`src/rtl/cp0_pkg.sv`:
```
// -----------------------------------------------------------------------------
// cp0_pkg
//   Shared constants for the coprocessor-0 exception/interrupt controller:
//   register indices, SR/Cause field positions, exception codes and the EPC
//   helper used on exception entry.
//   Optional feature macro used by the including RTL: CP0_TIMER_EN.
// -----------------------------------------------------------------------------
package cp0_pkg;

    // mfc0/mtc0 register indices (rd field)
    localparam logic [4:0] CP0_COUNT   = 5'd9;
    localparam logic [4:0] CP0_COMPARE = 5'd11;
    localparam logic [4:0] CP0_SR      = 5'd12;
    localparam logic [4:0] CP0_CAUSE   = 5'd13;
    localparam logic [4:0] CP0_EPC     = 5'd14;
    localparam logic [4:0] CP0_PRID    = 5'd15;

    // Field positions
    localparam int SR_IE    = 0;
    localparam int SR_EXL   = 1;
    localparam int CAUSE_BD = 31;
    localparam int IM_BASE  = 10;   // SR.IM and Cause.IP share this base
    localparam int EXC_LSB  = 2;    // ExcCode occupies [6:2]

    // Exception codes
    localparam logic [4:0] EXC_INT  = 5'd0;
    localparam logic [4:0] EXC_ADEL = 5'd4;
    localparam logic [4:0] EXC_ADES = 5'd5;
    localparam logic [4:0] EXC_SYS  = 5'd8;
    localparam logic [4:0] EXC_RI   = 5'd10;
    localparam logic [4:0] EXC_OV   = 5'd12;

    // Restart address for the faulting instruction: a delay-slot instruction
    // restarts at its branch. Arithmetic wraps modulo 2^32.
    function automatic logic [31:0] epc_of(input logic [31:0] pc, input logic bd);
        logic [31:0] t;
        t = bd ? (pc - 32'd4) : pc;
        return {t[31:2], 2'b00};
    endfunction

endpackage

```
`src/rtl/cp0_timer.sv`:
```
// -----------------------------------------------------------------------------
// cp0_timer
//   Count/Compare timer. Only instantiated when CP0_TIMER_EN is defined.
//   Ports:
//     clk         in   rising-edge clock
//     reset       in   asynchronous active-low reset
//     count_we    in   load Count from wdata (suppresses the increment)
//     compare_we  in   load Compare from wdata (clears tmr_pend)
//     wdata       in   32-bit mtc0 data
//     count       out  current Count
//     compare     out  current Compare
//     tmr_pend    out  sticky timer interrupt pending
// -----------------------------------------------------------------------------
module cp0_timer (
    input  logic        clk,
    input  logic        reset,
    input  logic        count_we,
    input  logic        compare_we,
    input  logic [31:0] wdata,
    output logic [31:0] count,
    output logic [31:0] compare,
    output logic        tmr_pend
);

    always_ff @(posedge clk or negedge reset) begin
        if (!reset) begin
            count    <= '0;
            compare  <= '0;
            tmr_pend <= 1'b0;
        end else begin
            count <= count_we ? wdata : count + 32'd1;
            if (compare_we) begin
                compare  <= wdata;
                tmr_pend <= 1'b0;
            end else if (count == compare && compare != '0) begin
                // Compare==0 is treated as "timer disarmed".
                tmr_pend <= 1'b1;
            end
        end
    end

endmodule

```
`src/rtl/cp0_exc_ctrl.sv`:
```
// -----------------------------------------------------------------------------
// cp0_exc_ctrl
//   Coprocessor-0 exception/interrupt controller at the M stage. Holds SR,
//   Cause, EPC, PRId and (with CP0_TIMER_EN defined) Count/Compare. Raises
//   req combinationally to flush the pipeline and redirect to handler_pc.
//   Ports:
//     clk         in   rising-edge clock
//     reset       in   asynchronous active-low reset
//     cp0_addr    in   mfc0/mtc0 register index
//     cp0_wdata   in   mtc0 data
//     cp0_we      in   mtc0 in M stage
//     eret        in   eret in M stage
//     pc          in   M-stage PC
//     bd          in   M-stage instruction sits in a delay slot
//     exc_code    in   accumulated exception code (0 = none)
//     hw_int      in   level interrupt lines
//     req         out  take exception/interrupt this cycle
//     handler_pc  out  handler vector
//     epc_out     out  current EPC for eret redirect
//     rdata       out  mfc0 read data (combinational on cp0_addr)
//   Macro: CP0_TIMER_EN adds the Count/Compare timer on interrupt bit HWINT_W-1.
// -----------------------------------------------------------------------------
module cp0_exc_ctrl
    import cp0_pkg::*;
#(
    parameter int          HWINT_W      = 6,
    parameter logic [31:0] HANDLER_ADDR = 32'h0000_4180,
    parameter logic [31:0] PRID_VAL     = 32'h0000_0007
) (
    input  logic               clk,
    input  logic               reset,
    input  logic [4:0]         cp0_addr,
    input  logic [31:0]        cp0_wdata,
    input  logic               cp0_we,
    input  logic               eret,
    input  logic [31:0]        pc,
    input  logic               bd,
    input  logic [4:0]         exc_code,
    input  logic [HWINT_W-1:0] hw_int,
    output logic               req,
    output logic [31:0]        handler_pc,
    output logic [31:0]        epc_out,
    output logic [31:0]        rdata
);

    logic [HWINT_W-1:0] sr_im;
    logic               sr_exl;
    logic               sr_ie;
    logic               cause_bd;
    logic [HWINT_W-1:0] cause_ip;
    logic [4:0]         cause_exc;
    logic [31:0]        epc;

    logic               tmr_bit;
    logic [HWINT_W-1:0] tmr_vec;
    logic [HWINT_W-1:0] ip;
    logic               int_req;
    logic               exc_req;
    logic               wr_ok;

    // req wins over eret, eret wins over mtc0: a discarded mtc0 must not
    // reach any register, including the timer.
    assign wr_ok = cp0_we & ~req & ~eret;

`ifdef CP0_TIMER_EN
    logic [31:0] count;
    logic [31:0] compare;

    cp0_timer u_timer (
        .clk        (clk),
        .reset      (reset),
        .count_we   (wr_ok && cp0_addr == CP0_COUNT),
        .compare_we (wr_ok && cp0_addr == CP0_COMPARE),
        .wdata      (cp0_wdata),
        .count      (count),
        .compare    (compare),
        .tmr_pend   (tmr_bit)
    );
`else
    assign tmr_bit = 1'b0;
`endif

    always_comb begin
        tmr_vec = '0;
        tmr_vec[HWINT_W-1] = tmr_bit;
    end

    assign ip      = hw_int | tmr_vec;
    assign int_req = (|(ip & sr_im)) & sr_ie & ~sr_exl;
    assign exc_req = (exc_code != 5'd0) & ~sr_exl;
    // Gated by reset so req is low for the whole time reset is held,
    // independent of what the pipeline is presenting.
    assign req     = reset & (int_req | exc_req);

    assign handler_pc = HANDLER_ADDR;
    assign epc_out    = epc;

    always_ff @(posedge clk or negedge reset) begin
        if (!reset) begin
            sr_im     <= '0;
            sr_exl    <= 1'b0;
            sr_ie     <= 1'b0;
            cause_bd  <= 1'b0;
            cause_ip  <= '0;
            cause_exc <= '0;
            epc       <= '0;
        end else begin
            cause_ip <= ip;
            if (req) begin
                sr_exl    <= 1'b1;
                cause_bd  <= bd;
                cause_exc <= int_req ? EXC_INT : exc_code;
                epc       <= epc_of(pc, bd);
            end else if (eret) begin
                sr_exl <= 1'b0;
            end else if (wr_ok) begin
                case (cp0_addr)
                    CP0_SR: begin
                        sr_im  <= cp0_wdata[IM_BASE +: HWINT_W];
                        sr_exl <= cp0_wdata[SR_EXL];
                        sr_ie  <= cp0_wdata[SR_IE];
                    end
                    CP0_EPC: epc <= {cp0_wdata[31:2], 2'b00};
                    default: ;
                endcase
            end
        end
    end

    always_comb begin
        rdata = '0;
        case (cp0_addr)
            CP0_SR: begin
                rdata[IM_BASE +: HWINT_W] = sr_im;
                rdata[SR_EXL]             = sr_exl;
                rdata[SR_IE]              = sr_ie;
            end
            CP0_CAUSE: begin
                rdata[CAUSE_BD]              = cause_bd;
                rdata[IM_BASE +: HWINT_W]    = cause_ip;
                rdata[EXC_LSB +: 5]          = cause_exc;
            end
            CP0_EPC:     rdata = epc;
            CP0_PRID:    rdata = PRID_VAL;
`ifdef CP0_TIMER_EN
            CP0_COUNT:   rdata = count;
            CP0_COMPARE: rdata = compare;
`endif
            default:     rdata = '0;
        endcase
    end

endmodule

```
`config.mk`:
```
export PLATFORM = asap7
export DESIGN_NAME = cp0_exc_ctrl
export DESIGN_NICKNAME = d
export VERILOG_FILES = /design/src/rtl/cp0_pkg.sv /design/src/rtl/cp0_timer.sv /design/src/rtl/cp0_exc_ctrl.sv
export SDC_FILE = /design/constraint.sdc
export NUM_CORES = 1
export LEC_CHECK = 0
export ABC_AREA = 0
export BUFFER_PORTS_ARGS = -buffer_cell BUFx2_ASAP7_75t_R
export CORE_AREA = 1.2 1.2 11.6 11.8
export CORNER = TC
export CTS_CLUSTER_DIAMETER = 8
export CTS_CLUSTER_SIZE = 40
export DETAILED_ROUTE_END_ITERATION = 10
export DIE_AREA = 0 0 12.8 13
export GPL_ROUTABILITY_DRIVEN = 1
export GPL_TIMING_DRIVEN = 1
export MAX_ROUTING_LAYER = M5
export PLACE_DENSITY = 0.81
export SYNTH_ARGS = -nofsm -noshare
export SYNTH_HDL_FRONTEND = slang
export SYNTH_SLANG_ARGS = --single-unit
export TNS_END_PERCENT = 10
```
`constraint.sdc`:
```
# times in ps, capacitances in fF
create_clock -name clk -period 385 [get_ports clk]
set_input_delay 19.25 -clock clk [delete_from_list [all_inputs] [get_ports clk]]
set_output_delay 19.25 -clock clk [all_outputs]
set_load 1 [all_outputs]
```
`asap7_excerpts/config.mk`:
```
# Excerpt of asap7/config.mk
# The design's config.mk overrides what is set with ?=.
export DONT_USE_CELLS          = *x1p*_ASAP7* *xp*_ASAP7*
export DONT_USE_CELLS          += SDF* ICG*
export PLACE_DENSITY ?= 0.60
export MIN_ROUTING_LAYER       ?= M2
export MIN_CLK_ROUTING_LAYER   ?= M4
export MAX_ROUTING_LAYER       ?= M7
```
`asap7_excerpts/tech.lef`:
```
# Excerpt of asap7/lef/asap7_tech_1x_201209.lef
LAYER M2
  TYPE ROUTING ;
  DIRECTION HORIZONTAL ;
  WIDTH 0.018 ;
  PITCH 0.045 0.036 ;
END M2
LAYER M3
  TYPE ROUTING ;
  DIRECTION VERTICAL ;
  PITCH 0.036 ;
  WIDTH 0.018 ;
END M3
LAYER M4
  TYPE ROUTING ;
  DIRECTION HORIZONTAL ;
  PITCH 0.048 ;
  WIDTH 0.024 ;
END M4
LAYER M5
  TYPE ROUTING ;
  DIRECTION VERTICAL ;
  PITCH 0.048 ;
  WIDTH 0.024 ;
END M5
LAYER M6
  TYPE ROUTING ;
  DIRECTION HORIZONTAL ;
  PITCH 0.064 ;
  WIDTH 0.032 ;
END M6
LAYER M7
  TYPE ROUTING ;
  DIRECTION VERTICAL ;
  PITCH 0.064 ;
  WIDTH 0.032 ;
  TYPE ROUTING ;
  DIRECTION VERTICAL ;
END M7
# Excerpt of asap7/lef/asap7sc7p5t_28_R_1x_220121a.lef
SITE asap7sc7p5t
  CLASS CORE ;
  SIZE 0.054 BY 0.270 ;
END asap7sc7p5t
```
`asap7_excerpts/setRC.tcl`:
```
# Excerpt of asap7/setRC.tcl
# Resistance in kohm and capacitance in fF, per um of wire. Final timing uses extracted values instead.
set_layer_rc -layer M2 -resistance 4.62311E-02 -capacitance 1.84542E-01
set_layer_rc -layer M3 -resistance 3.63251E-02 -capacitance 1.53955E-01
set_layer_rc -layer M4 -resistance 2.03083E-02 -capacitance 1.89434E-01
set_layer_rc -layer M5 -resistance 1.93005E-02 -capacitance 1.71593E-01
set_layer_rc -layer M6 -resistance 1.18619E-02 -capacitance 1.76146E-01
set_layer_rc -layer M7 -resistance 1.25311E-02 -capacitance 1.47030E-01
set_wire_rc -signal -resistance 3.23151E-02 -capacitance 1.73323E-01
set_wire_rc -clock -resistance 5.13971E-02 -capacitance 1.44549E-01
```
`asap7_excerpts/cells.lib`:
```
/* Excerpt of the cell library that the flow read, with its values unchanged. It holds, for a
   selection of cell families, the type with the most instances after synthesis (run 1). It also
   covers part of the worst setup path after layout (run 1). Delay tables are given for some arcs of
   that path. Further tables are examples, with their first few index points only. All files have
   the units and conditions of the first. Other cells, attributes and tables are omitted. */
/* asap7/lib/NLDM/asap7sc7p5t_INVBUF_RVT_TT_nldm_220122.lib.gz */
library (asap7sc7p5t_INVBUF_RVT_TT_nldm_211120) {
  delay_model : table_lookup;
  capacitive_load_unit (1,ff);
  leakage_power_unit : "1pW";
  time_unit : "1ps";
  voltage_unit : "1V";
  nom_temperature : 25;
  nom_voltage : 0.7;
  operating_conditions (PVT_0P7V_25C) {
    process : 1;
    temperature : 25;
    voltage : 0.7;
  }
  lu_table_template (delay_template_7x7_x1) {
    variable_1 : input_net_transition;
    variable_2 : total_output_net_capacitance;
  }
  cell (BUFx2_ASAP7_75t_R) {
    area : 0.0729;
    leakage_power () {
      value : 136.426;
    }
    pin (Y) {
      direction : output;
      function : "A";
    }
    pin (A) {
      direction : input;
      capacitance : 0.534279;
      rise_capacitance : 0.534279;
      fall_capacitance : 0.53423;
    }
  }
  cell (INVx1_ASAP7_75t_R) {
    area : 0.04374;
    leakage_power () {
      value : 51.1588;
    }
    pin (Y) {
      direction : output;
      function : "!A";
    }
    pin (A) {
      direction : input;
      capacitance : 0.619928;
      rise_capacitance : 0.619928;
      fall_capacitance : 0.619647;
    }
  }
  cell (INVx2_ASAP7_75t_R) {
    area : 0.05832;
    pin (Y) {
      direction : output;
      function : "!A";
      timing () {
        related_pin : "A";
        timing_sense : negative_unate;
        timing_type : combinational;
        cell_rise (delay_template_7x7_x1) {
          index_1 ("5, 10, 20, 40, 80, 160, 320");
          index_2 ("1.44, 2.88, 5.76, 11.52, 23.04, 46.08, 92.16");
          values ( \
            "6.49347, 9.41474, 15.2047, 26.5584, 49.3146, 94.8683, 185.85", \
            "8.27935, 11.1874, 16.9408, 28.3718, 51.0889, 96.5722, 187.521", \
            "11.0707, 14.8192, 20.7805, 32.1129, 54.7735, 100.292, 191.147", \
            "14.8689, 20.0835, 27.8112, 39.6002, 62.1793, 107.58, 198.812", \
            "20.0249, 27.2426, 38.1003, 53.869, 77.4781, 122.866, 213.88", \
            "27.0267, 36.9854, 52.263, 74.0819, 105.708, 153.744, 243.782", \
            "36.7686, 50.5268, 71.2707, 101.886, 145.512, 209.626, 305.512" \
          );
        }
      }
    }
    pin (A) {
      direction : input;
      capacitance : 1.19281;
      rise_capacitance : 1.19281;
      fall_capacitance : 1.19161;
    }
  }
}
/* asap7/lib/NLDM/asap7sc7p5t_OA_RVT_TT_nldm_211120.lib.gz */
library (asap7sc7p5t_OA_RVT_TT_nldm_211120) {
  lu_table_template (delay_template_7x7_x1) {
    variable_1 : input_net_transition;
    variable_2 : total_output_net_capacitance;
  }
  cell (OA211x2_ASAP7_75t_R) {
    area : 0.11664;
    leakage_power () {
      value : 158.446;
    }
    pin (Y) {
      direction : output;
      function : "(A1 * B * C) + (A2 * B * C)";
    }
    pin (A1) {
      direction : input;
      capacitance : 0.488092;
      rise_capacitance : 0.483123;
      fall_capacitance : 0.488092;
    }
    pin (A2) {
      direction : input;
      capacitance : 0.516908;
      rise_capacitance : 0.516651;
      fall_capacitance : 0.516908;
    }
    pin (B) {
      direction : input;
      capacitance : 0.393812;
      rise_capacitance : 0.393812;
      fall_capacitance : 0.387549;
    }
    pin (C) {
      direction : input;
      capacitance : 0.404454;
      rise_capacitance : 0.404454;
      fall_capacitance : 0.395856;
    }
  }
  cell (OA31x2_ASAP7_75t_R) {
    area : 0.2187;
    pin (Y) {
      direction : output;
      function : "(A1 * B1) + (A2 * B1) + (A3 * B1)";
      timing () {
        related_pin : "A2";
        timing_sense : positive_unate;
        timing_type : combinational;
        cell_rise (delay_template_7x7_x1) {
          index_1 ("5, 10, 20, 40, 80, 160, 320");
          index_2 ("1.44, 2.88, 5.76, 11.52, 23.04, 46.08, 92.16");
          values ( \
            "25.9342, 29.8794, 36.5484, 48.5606, 71.6299, 117.364, 208.609", \
            "27.3955, 31.3509, 38.0123, 50.0268, 73.1005, 118.835, 210.08", \
            "30.4807, 34.4155, 41.0801, 53.0934, 76.1798, 121.915, 213.168", \
            "36.6358, 40.5622, 47.238, 59.2366, 82.3456, 128.089, 219.346", \
            "45.9848, 50.0532, 56.8444, 68.9863, 92.1353, 137.89, 229.168", \
            "59.0798, 63.274, 70.3393, 82.4974, 105.714, 151.629, 243.003", \
            "77.3737, 82.2413, 89.6035, 101.966, 125.05, 170.859, 262.374" \
          );
        }
      }
    }
    pin (A1) {
      direction : input;
      capacitance : 0.881756;
      rise_capacitance : 0.865563;
      fall_capacitance : 0.881756;
    }
    pin (A2) {
      direction : input;
      capacitance : 0.886317;
      rise_capacitance : 0.871746;
      fall_capacitance : 0.886317;
    }
    pin (A3) {
      direction : input;
      capacitance : 1.06364;
      rise_capacitance : 1.06364;
      fall_capacitance : 1.06217;
    }
    pin (B1) {
      direction : input;
      capacitance : 0.5018;
      rise_capacitance : 0.5018;
      fall_capacitance : 0.494049;
    }
  }
}
/* asap7/lib/NLDM/asap7sc7p5t_SEQ_RVT_TT_nldm_220123.lib */
library (asap7sc7p5t_SEQ_RVT_TT_nldm_220123) {
  power_lut_template (passive_power_template_7x1) {
    variable_1 : input_transition_time;
  }
  cell (DFFASRHQNx1_ASAP7_75t_R) {
    area : 0.37908;
    leakage_power () {
      value : 288.555;
    }
    pin (QN) {
      direction : output;
      function : "IQN";
    }
    pin (CLK) {
      direction : input;
      capacitance : 0.462899;
      rise_capacitance : 0.462899;
      fall_capacitance : 0.461096;
      internal_power () {
        when : "(!D * !RESETN * !SETN * !QN)";
        rise_power (passive_power_template_7x1) {
          index_1 ("5, 10, 20");
          values ( \
            "0.267014, 0.264108, 0.259228" \
          );
        }
      }
    }
    pin (D) {
      direction : input;
      capacitance : 0.561679;
      rise_capacitance : 0.561679;
      fall_capacitance : 0.558755;
    }
    pin (RESETN) {
      direction : input;
      capacitance : 0.73979;
      rise_capacitance : 0.73979;
      fall_capacitance : 0.737324;
    }
    pin (SETN) {
      direction : input;
      capacitance : 1.07945;
      rise_capacitance : 1.07724;
      fall_capacitance : 1.07945;
    }
    ff (IQN,IQNN) {
      clear : "!SETN";
      clocked_on : "CLK";
      next_state : "!D";
      preset : "!RESETN";
    }
  }
}
/* asap7/lib/NLDM/asap7sc7p5t_SIMPLE_RVT_TT_nldm_211120.lib.gz */
library (asap7sc7p5t_SIMPLE_RVT_TT_nldm_211120) {
  cell (NAND2x1_ASAP7_75t_R) {
    area : 0.08748;
    leakage_power () {
      value : 91.2355;
    }
    pin (Y) {
      direction : output;
      function : "(!A) + (!B)";
    }
    pin (A) {
      direction : input;
      capacitance : 0.990183;
      rise_capacitance : 0.990183;
      fall_capacitance : 0.953971;
    }
    pin (B) {
      direction : input;
      capacitance : 0.990331;
      rise_capacitance : 0.988843;
      fall_capacitance : 0.990331;
    }
  }
}
```
; Word-level counts from Yosys, hierarchy flattened
; Index checks and enable logic that the tools add are counted.
; W data, S select, Z words.
[word_totals]
regBits = 52
in_bits = 85
wordCells = 49
[classes]
n_addsub = 1
eq_ne = 5
n_mux = 16
bitwise = 11
n_reduce_logical = 9
[ops]
columns = cell, n
row1 = $mux W32, 5
row2 = $sub A32 B3 Y32 const B, 1
row3 = $eq A5 B4 Y1 const B, 4
row4 = $pmux W6 S3, 1
row5 = $mux W15, 1
row6 = $pmux W5 S3, 1
row7 = $and A1 B1 Y1, 6
row8 = $and A6 B6 Y6, 1
row9 = $pmux W2 S3, 1
row10 = $reduce_bool A3 Y1, 2
row11 = $reduce_or A6 Y1, 1
row12 = $mux W5, 1
row13 = $reduce_bool A5 Y1, 1
row14 = $mux W1, 4
row15 = $reduce_and A4 Y1, 1
row16 = $reduce_bool A2 Y1, 2
row17 = $mux W3, 1
row18 = $not A1 Y1, 3
row19 = $reduce_and A3 Y1, 1
row20 = $ne A2 B1 Y1 const B, 1
row21 = $pmux W1 S2, 1
row22 = $reduce_and A2 Y1, 1
row23 = $or A1 B1 Y1, 1

; Longest topological paths before layout
; Gate-level depths: netlist (run 1).
[depth]
ltp_word = 12
mapped_depth = 8
mapped_depth_nobuf = 7

; Worst setup path before layout (run 1)
; OpenSTA, ideal clock, no wires.
[synth_path]
kind = reg-to-reg
start = register sr_im[5]
end = register epc[10] (netlist: epc_out[10])
arrival_ps = 272.8
t_required_ps = 359.5
setup_slack_ps = 86.7
path_stages_with_launch = 9
n_path_buf = 2
synth_period_minus_slack_ps = 298.3
path_cell_list = DFFASRHQNx1 INVx1 AO22x1 OA31x2 NOR2x1 INVx2 BUFx2 BUFx2 AOI21x1
[synth_between]
elab_chain_cells = 11
word_cells_on_any_way = 14
[synth_rtl]
columns = item, line
row1 = "start, declared", cp0_exc_ctrl.sv:46  ; logic [HWINT_W-1:0] sr_im;
row2 = "start signal, assigned", cp0_exc_ctrl.sv:119  ; sr_im <= cp0_wdata[IM_BASE +: HWINT_W];
row3 = $and A6 B6 Y6 (*), cp0_exc_ctrl.sv:89  ; assign int_req = (|(ip & sr_im)) & sr_ie & ~sr_exl;
row4 = $reduce_or A6 Y1 (*), cp0_exc_ctrl.sv:89
row5 = $and A1 B1 Y1 (*) (2 in series), cp0_exc_ctrl.sv:89
row6 = $or A1 B1 Y1 (*), cp0_exc_ctrl.sv:93  ; assign req = reset & (int_req | exc_req);
row7 = $and A1 B1 Y1 (*), cp0_exc_ctrl.sv:93
row8 = $not A1 Y1 (no line), --
row9 = $and A1 B1 Y1 (2 in series), cp0_exc_ctrl.sv:63  ; assign wr_ok = cp0_we & ~req & ~eret;
row10 = $reduce_bool A2 Y1 (no line), --
row11 = $reduce_and A3 Y1 (no line), --
row12 = "end signal, assigned", cp0_exc_ctrl.sv:113  ; epc <= epc_of(pc, bd);
row13 = "end signal, assigned", cp0_exc_ctrl.sv:123  ; CP0_EPC: epc <= {cp0_wdata[31:2], 2'b00};
row14 = "end, declared", cp0_exc_ctrl.sv:52  ; logic [31:0] epc;
; Every way passes the cells marked *; elsewhere a longest branch is shown, timed or not.
; A chain may end at the register's enable or synchronous reset.

; Worst setup path in the final report (run 1)
[layout_path]
start = register sr_im[0]
end = output req
[layout_between]
elab_chain_cells = 6
[layout_rtl]
columns = item, line
row1 = $and A6 B6 Y6, cp0_exc_ctrl.sv:89
row2 = $reduce_or A6 Y1, cp0_exc_ctrl.sv:89
row3 = $and A1 B1 Y1 (2 in series), cp0_exc_ctrl.sv:89
row4 = $or A1 B1 Y1, cp0_exc_ctrl.sv:93
row5 = $and A1 B1 Y1, cp0_exc_ctrl.sv:93
row6 = "end, declared", cp0_exc_ctrl.sv:40  ; output logic req,
; No other way between the ends.

; Use of the excerpt's cells after synthesis (run 1)
[synth_cell_usage]
columns = cell, n, area_um2
row1 = BUFx2, 54, 3.937
row2 = INVx1, 54, 2.362
row3 = DFFASRHQNx1, 50, 18.954
row4 = NAND2x1, 36, 3.149
row5 = OA211x2, 30, 3.499
row6 = OA31x2, 1, 0.219
row7 = INVx2, 1, 0.058
row8 = other types (23), 188, 20.689
row9 = total, 414, 52.867

; Slew, load and delay along the final worst setup path (run 1)
; Extracted parasitics: loads include the wires, and delays are computed at the effective capacitance, not at the whole load.
[layout_path_start]
kind = reg-to-output
launch_clk_at_ps = 59.6
[layout_arcs]
columns = cell, arc, edge_in_out, input_wire_delay_ps, in_slew_ps, fanout, load_cap_fF, cell_delay_ps
row1 = DFFASRHQNx1, CLK -> QN, rise -> fall, 0.0, 48.3, 3, 2.65, 78.1
row2 = INVx1, A -> Y, fall -> rise, 0.3, 37.0, 1, 0.91, 16.3
row3 = AO22x1, B2 -> Y, rise -> rise, 0.1, 18.0, 2, 2.29, 31.7
row4 = OA31x2, A2 -> Y, rise -> rise, 0.1, 26.2, 2, 1.68, 33.0
row5 = NOR2x1, B -> Y, rise -> fall, 0.1, 14.6, 2, 1.94, 14.7
row6 = INVx2, A -> Y, fall -> rise, 0.1, 21.4, 32, 27.26, 58.6
row7 = BUFx2, A -> Y, rise -> rise, 12.0, 136.5, 1, 1.15, 41.0
[layout_path_end]
arrival_ps = 346.0
t_required_ps = 365.8
setup_slack_ps = 19.8

==> Implementation_results.wiki, run 1 <==
{| class="wikitable"
! Metric !! Value
|-
| Synth-to-layout area growth || 39.1%
|-
| Global-route usage over all layers || a little over an eighth
|-
| Die Y || 13 um
|-
| Result of the run || finished clean
|-
| Routed wire length on M4 || about 180 um
|-
| Part of the power in the clock network || between 10% and 20%
|-
| Critical path start-end classification || reg -> out
|-
| TritonCTS Sinks || 50
|-
| Average footprint of a synthesized cell || between 0.1 and 0.15 um^2
|-
| Setup TNS || 0 ps
|-
| Share of cells above drive strength 1 || 47.4%
|-
| H-tree levels || 2
|-
| Effective utilization at floorplan || approximately 50%
|-
| Pins over their slew limit || 0
|-
| Share of total power in combinational logic || 46.4%
|-
| Switch share || a little under two fifths
|-
| Synth Warn # || 1
|-
| Syn Std Cell Area || ~53 um^2
|-
| Internal power contribution || between 400 and 500 uW
|-
| Number of inserted filler cells in the final layout || 536
|-
| Fraction of the cycle the final worst path needs || a little over nine tenths
|-
| Gp weighted congestion || 0.637
|-
| Yosys top cell by area || DFFASRHQNx1_ASAP7_75t_R
|-
| Via/cell ratio || ~6.4
|-
| Worst EP required || 366 ps
|-
| FF-to-FF path depth || 8
|-
| Total congestion overflow after global routing || 0
|-
| ANT cells || 0
|-
| Worst EP arrival || around 350 ps
|-
| I/O pin count || approximately 180
|-
| Sequential fraction of the synthesis area || ~36%
|-
| Core Region || between 100 and 150 um^2
|-
| First-pass GRT wire length || ~2200 um
|-
| Area taken by multi-input logic gates || between 20 and 30 um^2
|-
| Final std cell area, no fill || ~74 um^2
|-
| 1st-iter DRT viols || 150
|-
| MaxCap Viol Count || 0
|-
| Primary flip-flop cell chosen by synthesis mapping || DFFASRHQNx1_ASAP7_75t_R
|-
| Pin count of the biggest net entering global routing || 37
|-
| Sum of net half-perimeters after detailed placement || roughly 1100 um
|-
| Final routed wire length divided by cell count || ~1.9 um
|-
| FMAX || 2740 MHz
|-
| Leading post-synthesis cells by instance count || BUFx2_ASAP7_75t_R, INVx1_ASAP7_75t_R, DFFASRHQNx1_ASAP7_75t_R, NAND2x1_ASAP7_75t_R
|-
| Hold/Removal Path Class || in -> reg
|-
| M2 WL || 486 um
|-
| Reg clk slew, reported paths || a little under 50 ps
|-
| Reported net switching power || 245 uW
|-
| Cell types with the largest area share after synthesis || DFFASRHQNx1_ASAP7_75t_R, BUFx2_ASAP7_75t_R, OA211x2_ASAP7_75t_R
|-
| Synthesis-stage register bit count || 50
|-
| Buffers from clock root to sink, at most || 2
|-
| Die W || about 13 um
|-
| Largest driver fanout on the critical path || 32
|-
| Number of gates resized after CTS || 0
|-
| Power density normalized to cell area || 9090 nW/um^2
|-
| Pwr Total || about 670 uW
|-
| Sum of M3 wire segment lengths after detailed routing || between 600 and 700 um
|-
| Number of iterations in the first detailed-routing pass || 4
|-
| WHS Path Cells || 3
|-
| Number of distinct standard cells referenced by the synthesized netlist || 30
|-
| Post-synthesis cell count || 414
|-
| Actual transition at the worst max-transition pin || approximately 140 ps
|-
| Count of unresolved DRC violations after routing || 0
|-
| Final critical path time including I/O delays and setup || about 370 ps
|-
| Worst-case headroom to the max-slew limit || around 57%
|-
| Number of vias after detailed routing || slightly below 5,000
|-
| Reported leakage power || ~54 nW
|-
| Remaining antenna violation count after routing || 0
|-
| Hold violation total from the final report || 0
|-
| DIE AREA || ~170 um^2
|-
| Port Buffers || between 100 and 150
|-
| Placed standard-cell area || approximately 66 um^2
|-
| Clk Latency, worst-skew pair || about 60 ps
|-
| Proportion of register bits with asynchronous set or reset after synthesis || 100%
|-
| Peak supply drop || 4500 uV
|-
| CP Capture Type || primary output
|-
| Sequential cell fraction of total power || a little over two fifths
|-
| Cell at the root of the clock tree || BUFx2_ASAP7_75t_R
|-
| Critical Path Start Type || register
|-
| Clock tree from TritonCTS || done
|-
| CTS Buf Count || 5
|-
| Standard-cell rows || 38
|-
| Setup clock skew after layout || approximately 7.3 ps
|-
| Total wire length || ~1500 um
|-
| Final Setup Violations || 0
|-
| Final #Nets || between 700 and 800
|-
| Area used by sequential logic in the layout || 19.0 um^2
|-
| Number of buffers inserted to repair setup after CTS || 0
|-
| Via count of the first global-routing pass || ~4,600
|-
| Setup repair after global routing missed its margin || no
|-
| Area share of the largest cell type after synthesis || between 30% and 40%
|}
final timing paths:
check	from	end	slack, ps
worst max register to register	sr_im[0]	epc_out[30]	49
worst min register to register	cause_exc[0]	cause_exc[0]	71
worst min-delay path	pc[22]	epc_out[22]	2
min in group asynchronous	reset	sr_ie	8
max in group asynchronous	reset	epc_out[26]	340
worst max-delay path	sr_im[0]	req	20
cells by family after synthesis:
group / Yosys count / synth area share (%)
buffers and inverters: 109 / 12.0
other: 2 / 0.165
xor gates and xnor gates: 26 / 7.97
DFF: 50 / 35.9
AOI/OAI and AO/OA: 87 / 19.5
and+or+nand+nor: 140 / 24.5
critical path: stages, from the launching register on:
cell	delay, ps
DFFASRHQNx1_ASAP7_75t_R	78
INVx1_ASAP7_75t_R	16
AO22x1_ASAP7_75t_R	32
OA31x2_ASAP7_75t_R	33
NOR2x1_ASAP7_75t_R	15
INVx2_ASAP7_75t_R	59
BUFx2_ASAP7_75t_R	41
registers in the layout, indices dropped and copies added (netlist names):
| signal | count |
|---|---|
| sr_exl | 1 |
| sr_ie | 1 |
| cause_exc | 5 |
| sr_im | 6 |
| cause_ip | 6 |
| cause_bd | 1 |
| epc_out | 30 |
layout by cell type, fill, tap and decap left out, drive strengths merged:
master / netlist / final
BUF: 54 / 253
INV: 55 / 56
TIEHI: 1 / 53
DFFASRHQN: 50 / 50
NAND2: 36 / 36
TIELO: 1 / 31
NOR2: 30 / 30
OA211: 30 / 30
OR3: 29 / 29
AOI21: 19 / 19
OR4: 19 / 19
AND3: 13 / 13
XOR2: 13 / 13
AO21: 13 / 13
XNOR2: 13 / 13
OR5: 8 / 8
OA21: 8 / 8
OA222: 6 / 6
OAI22: 5 / 5
AO22: 3 / 3
NOR3: 2 / 2
OAI21: 2 / 2
OR2: 2 / 2
OA31: 1 / 1
AND2: 1 / 1
metrics by stage:
step	util [%]	instances	hold WS, ps	setup WS [ps]
floorplan	-	496	-1.91	86.7
global placement	62.3	670	25.7	77.8
detailed placement	62.3	670	25.9	71.5
CTS	69.3	769	0.184	24.1
global route	69.5	772	0.0646	6.29
finish	69.5	772	1.70	19.8
area by class of cell:
type / instances / share of cell area, %
clock buffers: 7 / 0.873
clock inverters: 1 / 0.139
inverters: 55 / 3.29
multi-input cells: 253 / 37.4
flip-flops and latches: 50 / 25.8
well taps: 76 / 3.01
tie cells: 84 / 5.00
repair buffers: 246 / 24.5
power groups by stage:
stage	Combinational [mW]	Sequential, mW	Clock, mW
floorplan	0.189	0.274	0
global placement	0.268	0.282	0
detailed placement	0.272	0.283	0
CTS	0.308	0.278	0.0798
global route	0.327	0.282	0.0834
finish	0.310	0.278	0.0796
what timing repair did:
action                                  CTS  global route
endpoints found under the setup margin    0             0
endpoints found under the hold margin    95             3
hold buffers                             91             3
layer usage:
metal / vias up / part of all wire [%] / global-route usage (%)
M5: 0 / 6.3 / 3.84
M1: 1856 / - / -
M2: 2562 / 33 / 21.8
M6: 0 / 0 / -
M3: 434 / 47 / 20.9
M4: 105 / 13 / 4.00
M7: - / 0 / -
No activity file was read; power rests on OpenSTA's default activity.
==> run 2: changes to the inputs <==
Settings changed: REMOVE_ABC_BUFFERS set to 1.
==> Implementation_results.wiki, run 2 (same netlist as run 1, synthesis figures left out) <==
{| class="wikitable"
! Metric !! Value
|-
| Result of the run || finished clean
|-
| MaxCap Viol Count || 0
|-
| Sum of net half-perimeters after detailed placement || ~1100 um
|-
| Hold violation total from the final report || 0
|-
| Routed wire length on M4 || roughly 200 um
|-
| Switch share || a little over a third
|-
| Count of unresolved DRC violations after routing || 0
|-
| Port Buffers || ~150
|-
| Gp weighted congestion || a little over 0.6
|-
| Utilization of the core after routing || about 70%
|-
| Worst EP arrival || ~380 ps
|-
| Commonest non-fill, non-tap cell in the layout || BUFx2_ASAP7_75t_R
|-
| Number of vias after detailed routing || roughly 5,000
|-
| Buffers from clock root to sink, at most || 2
|-
| Final #Nets || between 700 and 800
|-
| First-pass GRT wire length || approximately 2300 um
|-
| Via/cell ratio || 6.39
|-
| Flip-flop count of the largest register after layout || 30
|-
| Power density normalized to cell area || 9180 nW/um^2
|-
| Reported net switching power || between 200 and 250 uW
|-
| Share of total power in combinational logic || around 46%
|-
| Pins over their slew limit || 0
|-
| FMAX || roughly 3000 MHz
|-
| Remaining antenna violation count after routing || 0
|-
| Peak supply drop || 4420 uV
|-
| Clk Latency, worst-skew pair || 59 ps
|-
| Via count of the first global-routing pass || between 4,000 and 5,000
|-
| Worst EP required || roughly 430 ps
|-
| Critical Path Start Type || register
|-
| Standard-cell rows || 38
|-
| M2 WL || between 500 and 600 um
|-
| 1st-iter DRT viols || approximately 120
|-
| Internal power contribution || 434 uW
|-
| Total wire length || about 1500 um
|-
| Number of iterations in the first detailed-routing pass || 4
|-
| Largest driver fanout on the critical path || 36
|-
| Fraction of the cycle the final worst path needs || about 86%
|-
| Synth-to-layout area growth || 40.1%
|-
| Final critical path time including I/O delays and setup || between 300 and 400 ps
|-
| Setup clock skew after layout || 5.68 ps
|-
| Setup TNS || 0 ps
|-
| CTS Buf Count || 5
|-
| Pwr Total || between 600 and 700 uW
|-
| Pin count of the biggest net entering global routing || 52
|-
| Die Y || around 13 um
|-
| Final routed wire length divided by cell count || between 1.5 and 2 um
|-
| Global-route usage over all layers || ~14%
|-
| Effective utilization at floorplan || between 40% and 50%
|-
| Cell at the root of the clock tree || BUFx2_ASAP7_75t_R
|-
| Sequential cell fraction of total power || roughly two fifths
|-
| Total congestion overflow after global routing || 0
|-
| Actual transition at the worst max-transition pin || ~130 ps
|-
| Reg clk slew, reported paths || between 40 and 50 ps
|-
| Hold/Removal Path Class || in -> reg
|-
| Setup repair after global routing missed its margin || no
|-
| H-tree levels || 2
|-
| TritonCTS Sinks || 50
|-
| Part of the power in the clock network || around an eighth
|-
| CP Capture Type || register
|-
| Final Setup Violations || 0
|-
| Hold slack || 4.44 ps
|-
| DIE AREA || 166 um^2
|-
| Die W || about 13 um
|-
| ANT cells || 0
|-
| I/O pin count || roughly 180
|-
| Number of buffers inserted to repair setup after CTS || 0
|-
| Reported leakage power || between 50 and 60 nW
|-
| Most frequent cells in the layout || BUFx2_ASAP7_75t_R, INVx1_ASAP7_75t_R, TIEHIx1_ASAP7_75t_R, DFFASRHQNx1_ASAP7_75t_R, NAND2x1_ASAP7_75t_R
|-
| Worst-case headroom to the max-slew limit || 60.4%
|-
| Clock tree from TritonCTS || done
|-
| Share of cells above drive strength 1 || a little under half
|-
| Critical path start-end classification || reg -> reg
|-
| Sum of M3 wire segment lengths after detailed routing || between 600 and 700 um
|-
| Core Region || between 100 and 150 um^2
|}
[run 2: layout make-up]
cell class / instances / area [um^2]
Clock buffer: 7 / 0.773
Clock inverter: 1 / 0.0729
Fill cell: 561 / 31.7
Inverter: 55 / 2.42
Multi-Input combinational cell: 253 / 27.5
Sequential cell: 50 / 19.0
Tap cell: 76 / 2.22
Tie cell: 84 / 3.67
Timing Repair Buffer: 250 / 18.5
[run 2: through the flow]
stage,area [um^2],setup slack [ps],std cells
floorplan,52.5,-134,442
global placement,66.1,78.6,670
detailed placement,66.1,74.3,670
CTS,73.7,55.1,771
global route,74.1,41.8,776
finish,74.1,53.1,776
[run 2: critical path, cell delays in order (launching register included)]
cell,delay (ps)
DFFASRHQNx1_ASAP7_75t_R,77
INVx1_ASAP7_75t_R,13
AO22x1_ASAP7_75t_R,32
OA31x2_ASAP7_75t_R,37
NOR2x1_ASAP7_75t_R,17
BUFx3_ASAP7_75t_R,46
OA211x2_ASAP7_75t_R,57
AOI21x1_ASAP7_75t_R,13
BUFx2_ASAP7_75t_R,20
[run 2: timing repair]
item | in CTS | in global routing
hold buffers | 93 | 5
hold endpoints to repair | 97 | 5
gates resized for setup | 0 | 0
[run 2: final timing paths]
| check | start | to | slack [ps] | cells past startpoint |
|---|---|---|---|---|
| setup / recovery | sr_im[2] | epc_out[25] | 53 | 8 |
| hold / removal | exc_code[1] | cause_exc[1] | 4 | 4 |
| setup reg to reg | sr_im[2] | epc_out[25] | 53 | 8 |
| hold reg to reg | cause_exc[0] | cause_exc[0] | 69 | 2 |
| max in group asynchronous | reset | epc_out[9] | 343 | 4 |
| min in group asynchronous | reset | sr_ie | 6 | 3 |
[run 2: metal layers]
| layer | share of wire, % | up-vias | GRT usage (%) |
|---|---|---|---|
| M4 | 13 | 87 | 4.15 |
| M1 | - | 1865 | - |
| M6 | 0 | 0 | - |
| M5 | 4.7 | 0 | 2.99 |
| M3 | 46 | 428 | 20.4 |
| M2 | 36 | 2579 | 24.1 |
| M7 | 0 | - | - |
[run 2: power by group through the flow]
| stage | Combinational (mW) | Sequential (mW) | Clock (mW) |
|---|---|---|---|
| after detailed placement | 0.277 | 0.282 | 0 |
| after floorplan | 0.177 | 0.274 | 0 |
| after global routing | 0.332 | 0.282 | 0.0918 |
| after CTS | 0.314 | 0.277 | 0.0874 |
| final | 0.316 | 0.278 | 0.0863 |
| after global placement | 0.273 | 0.282 | 0 |
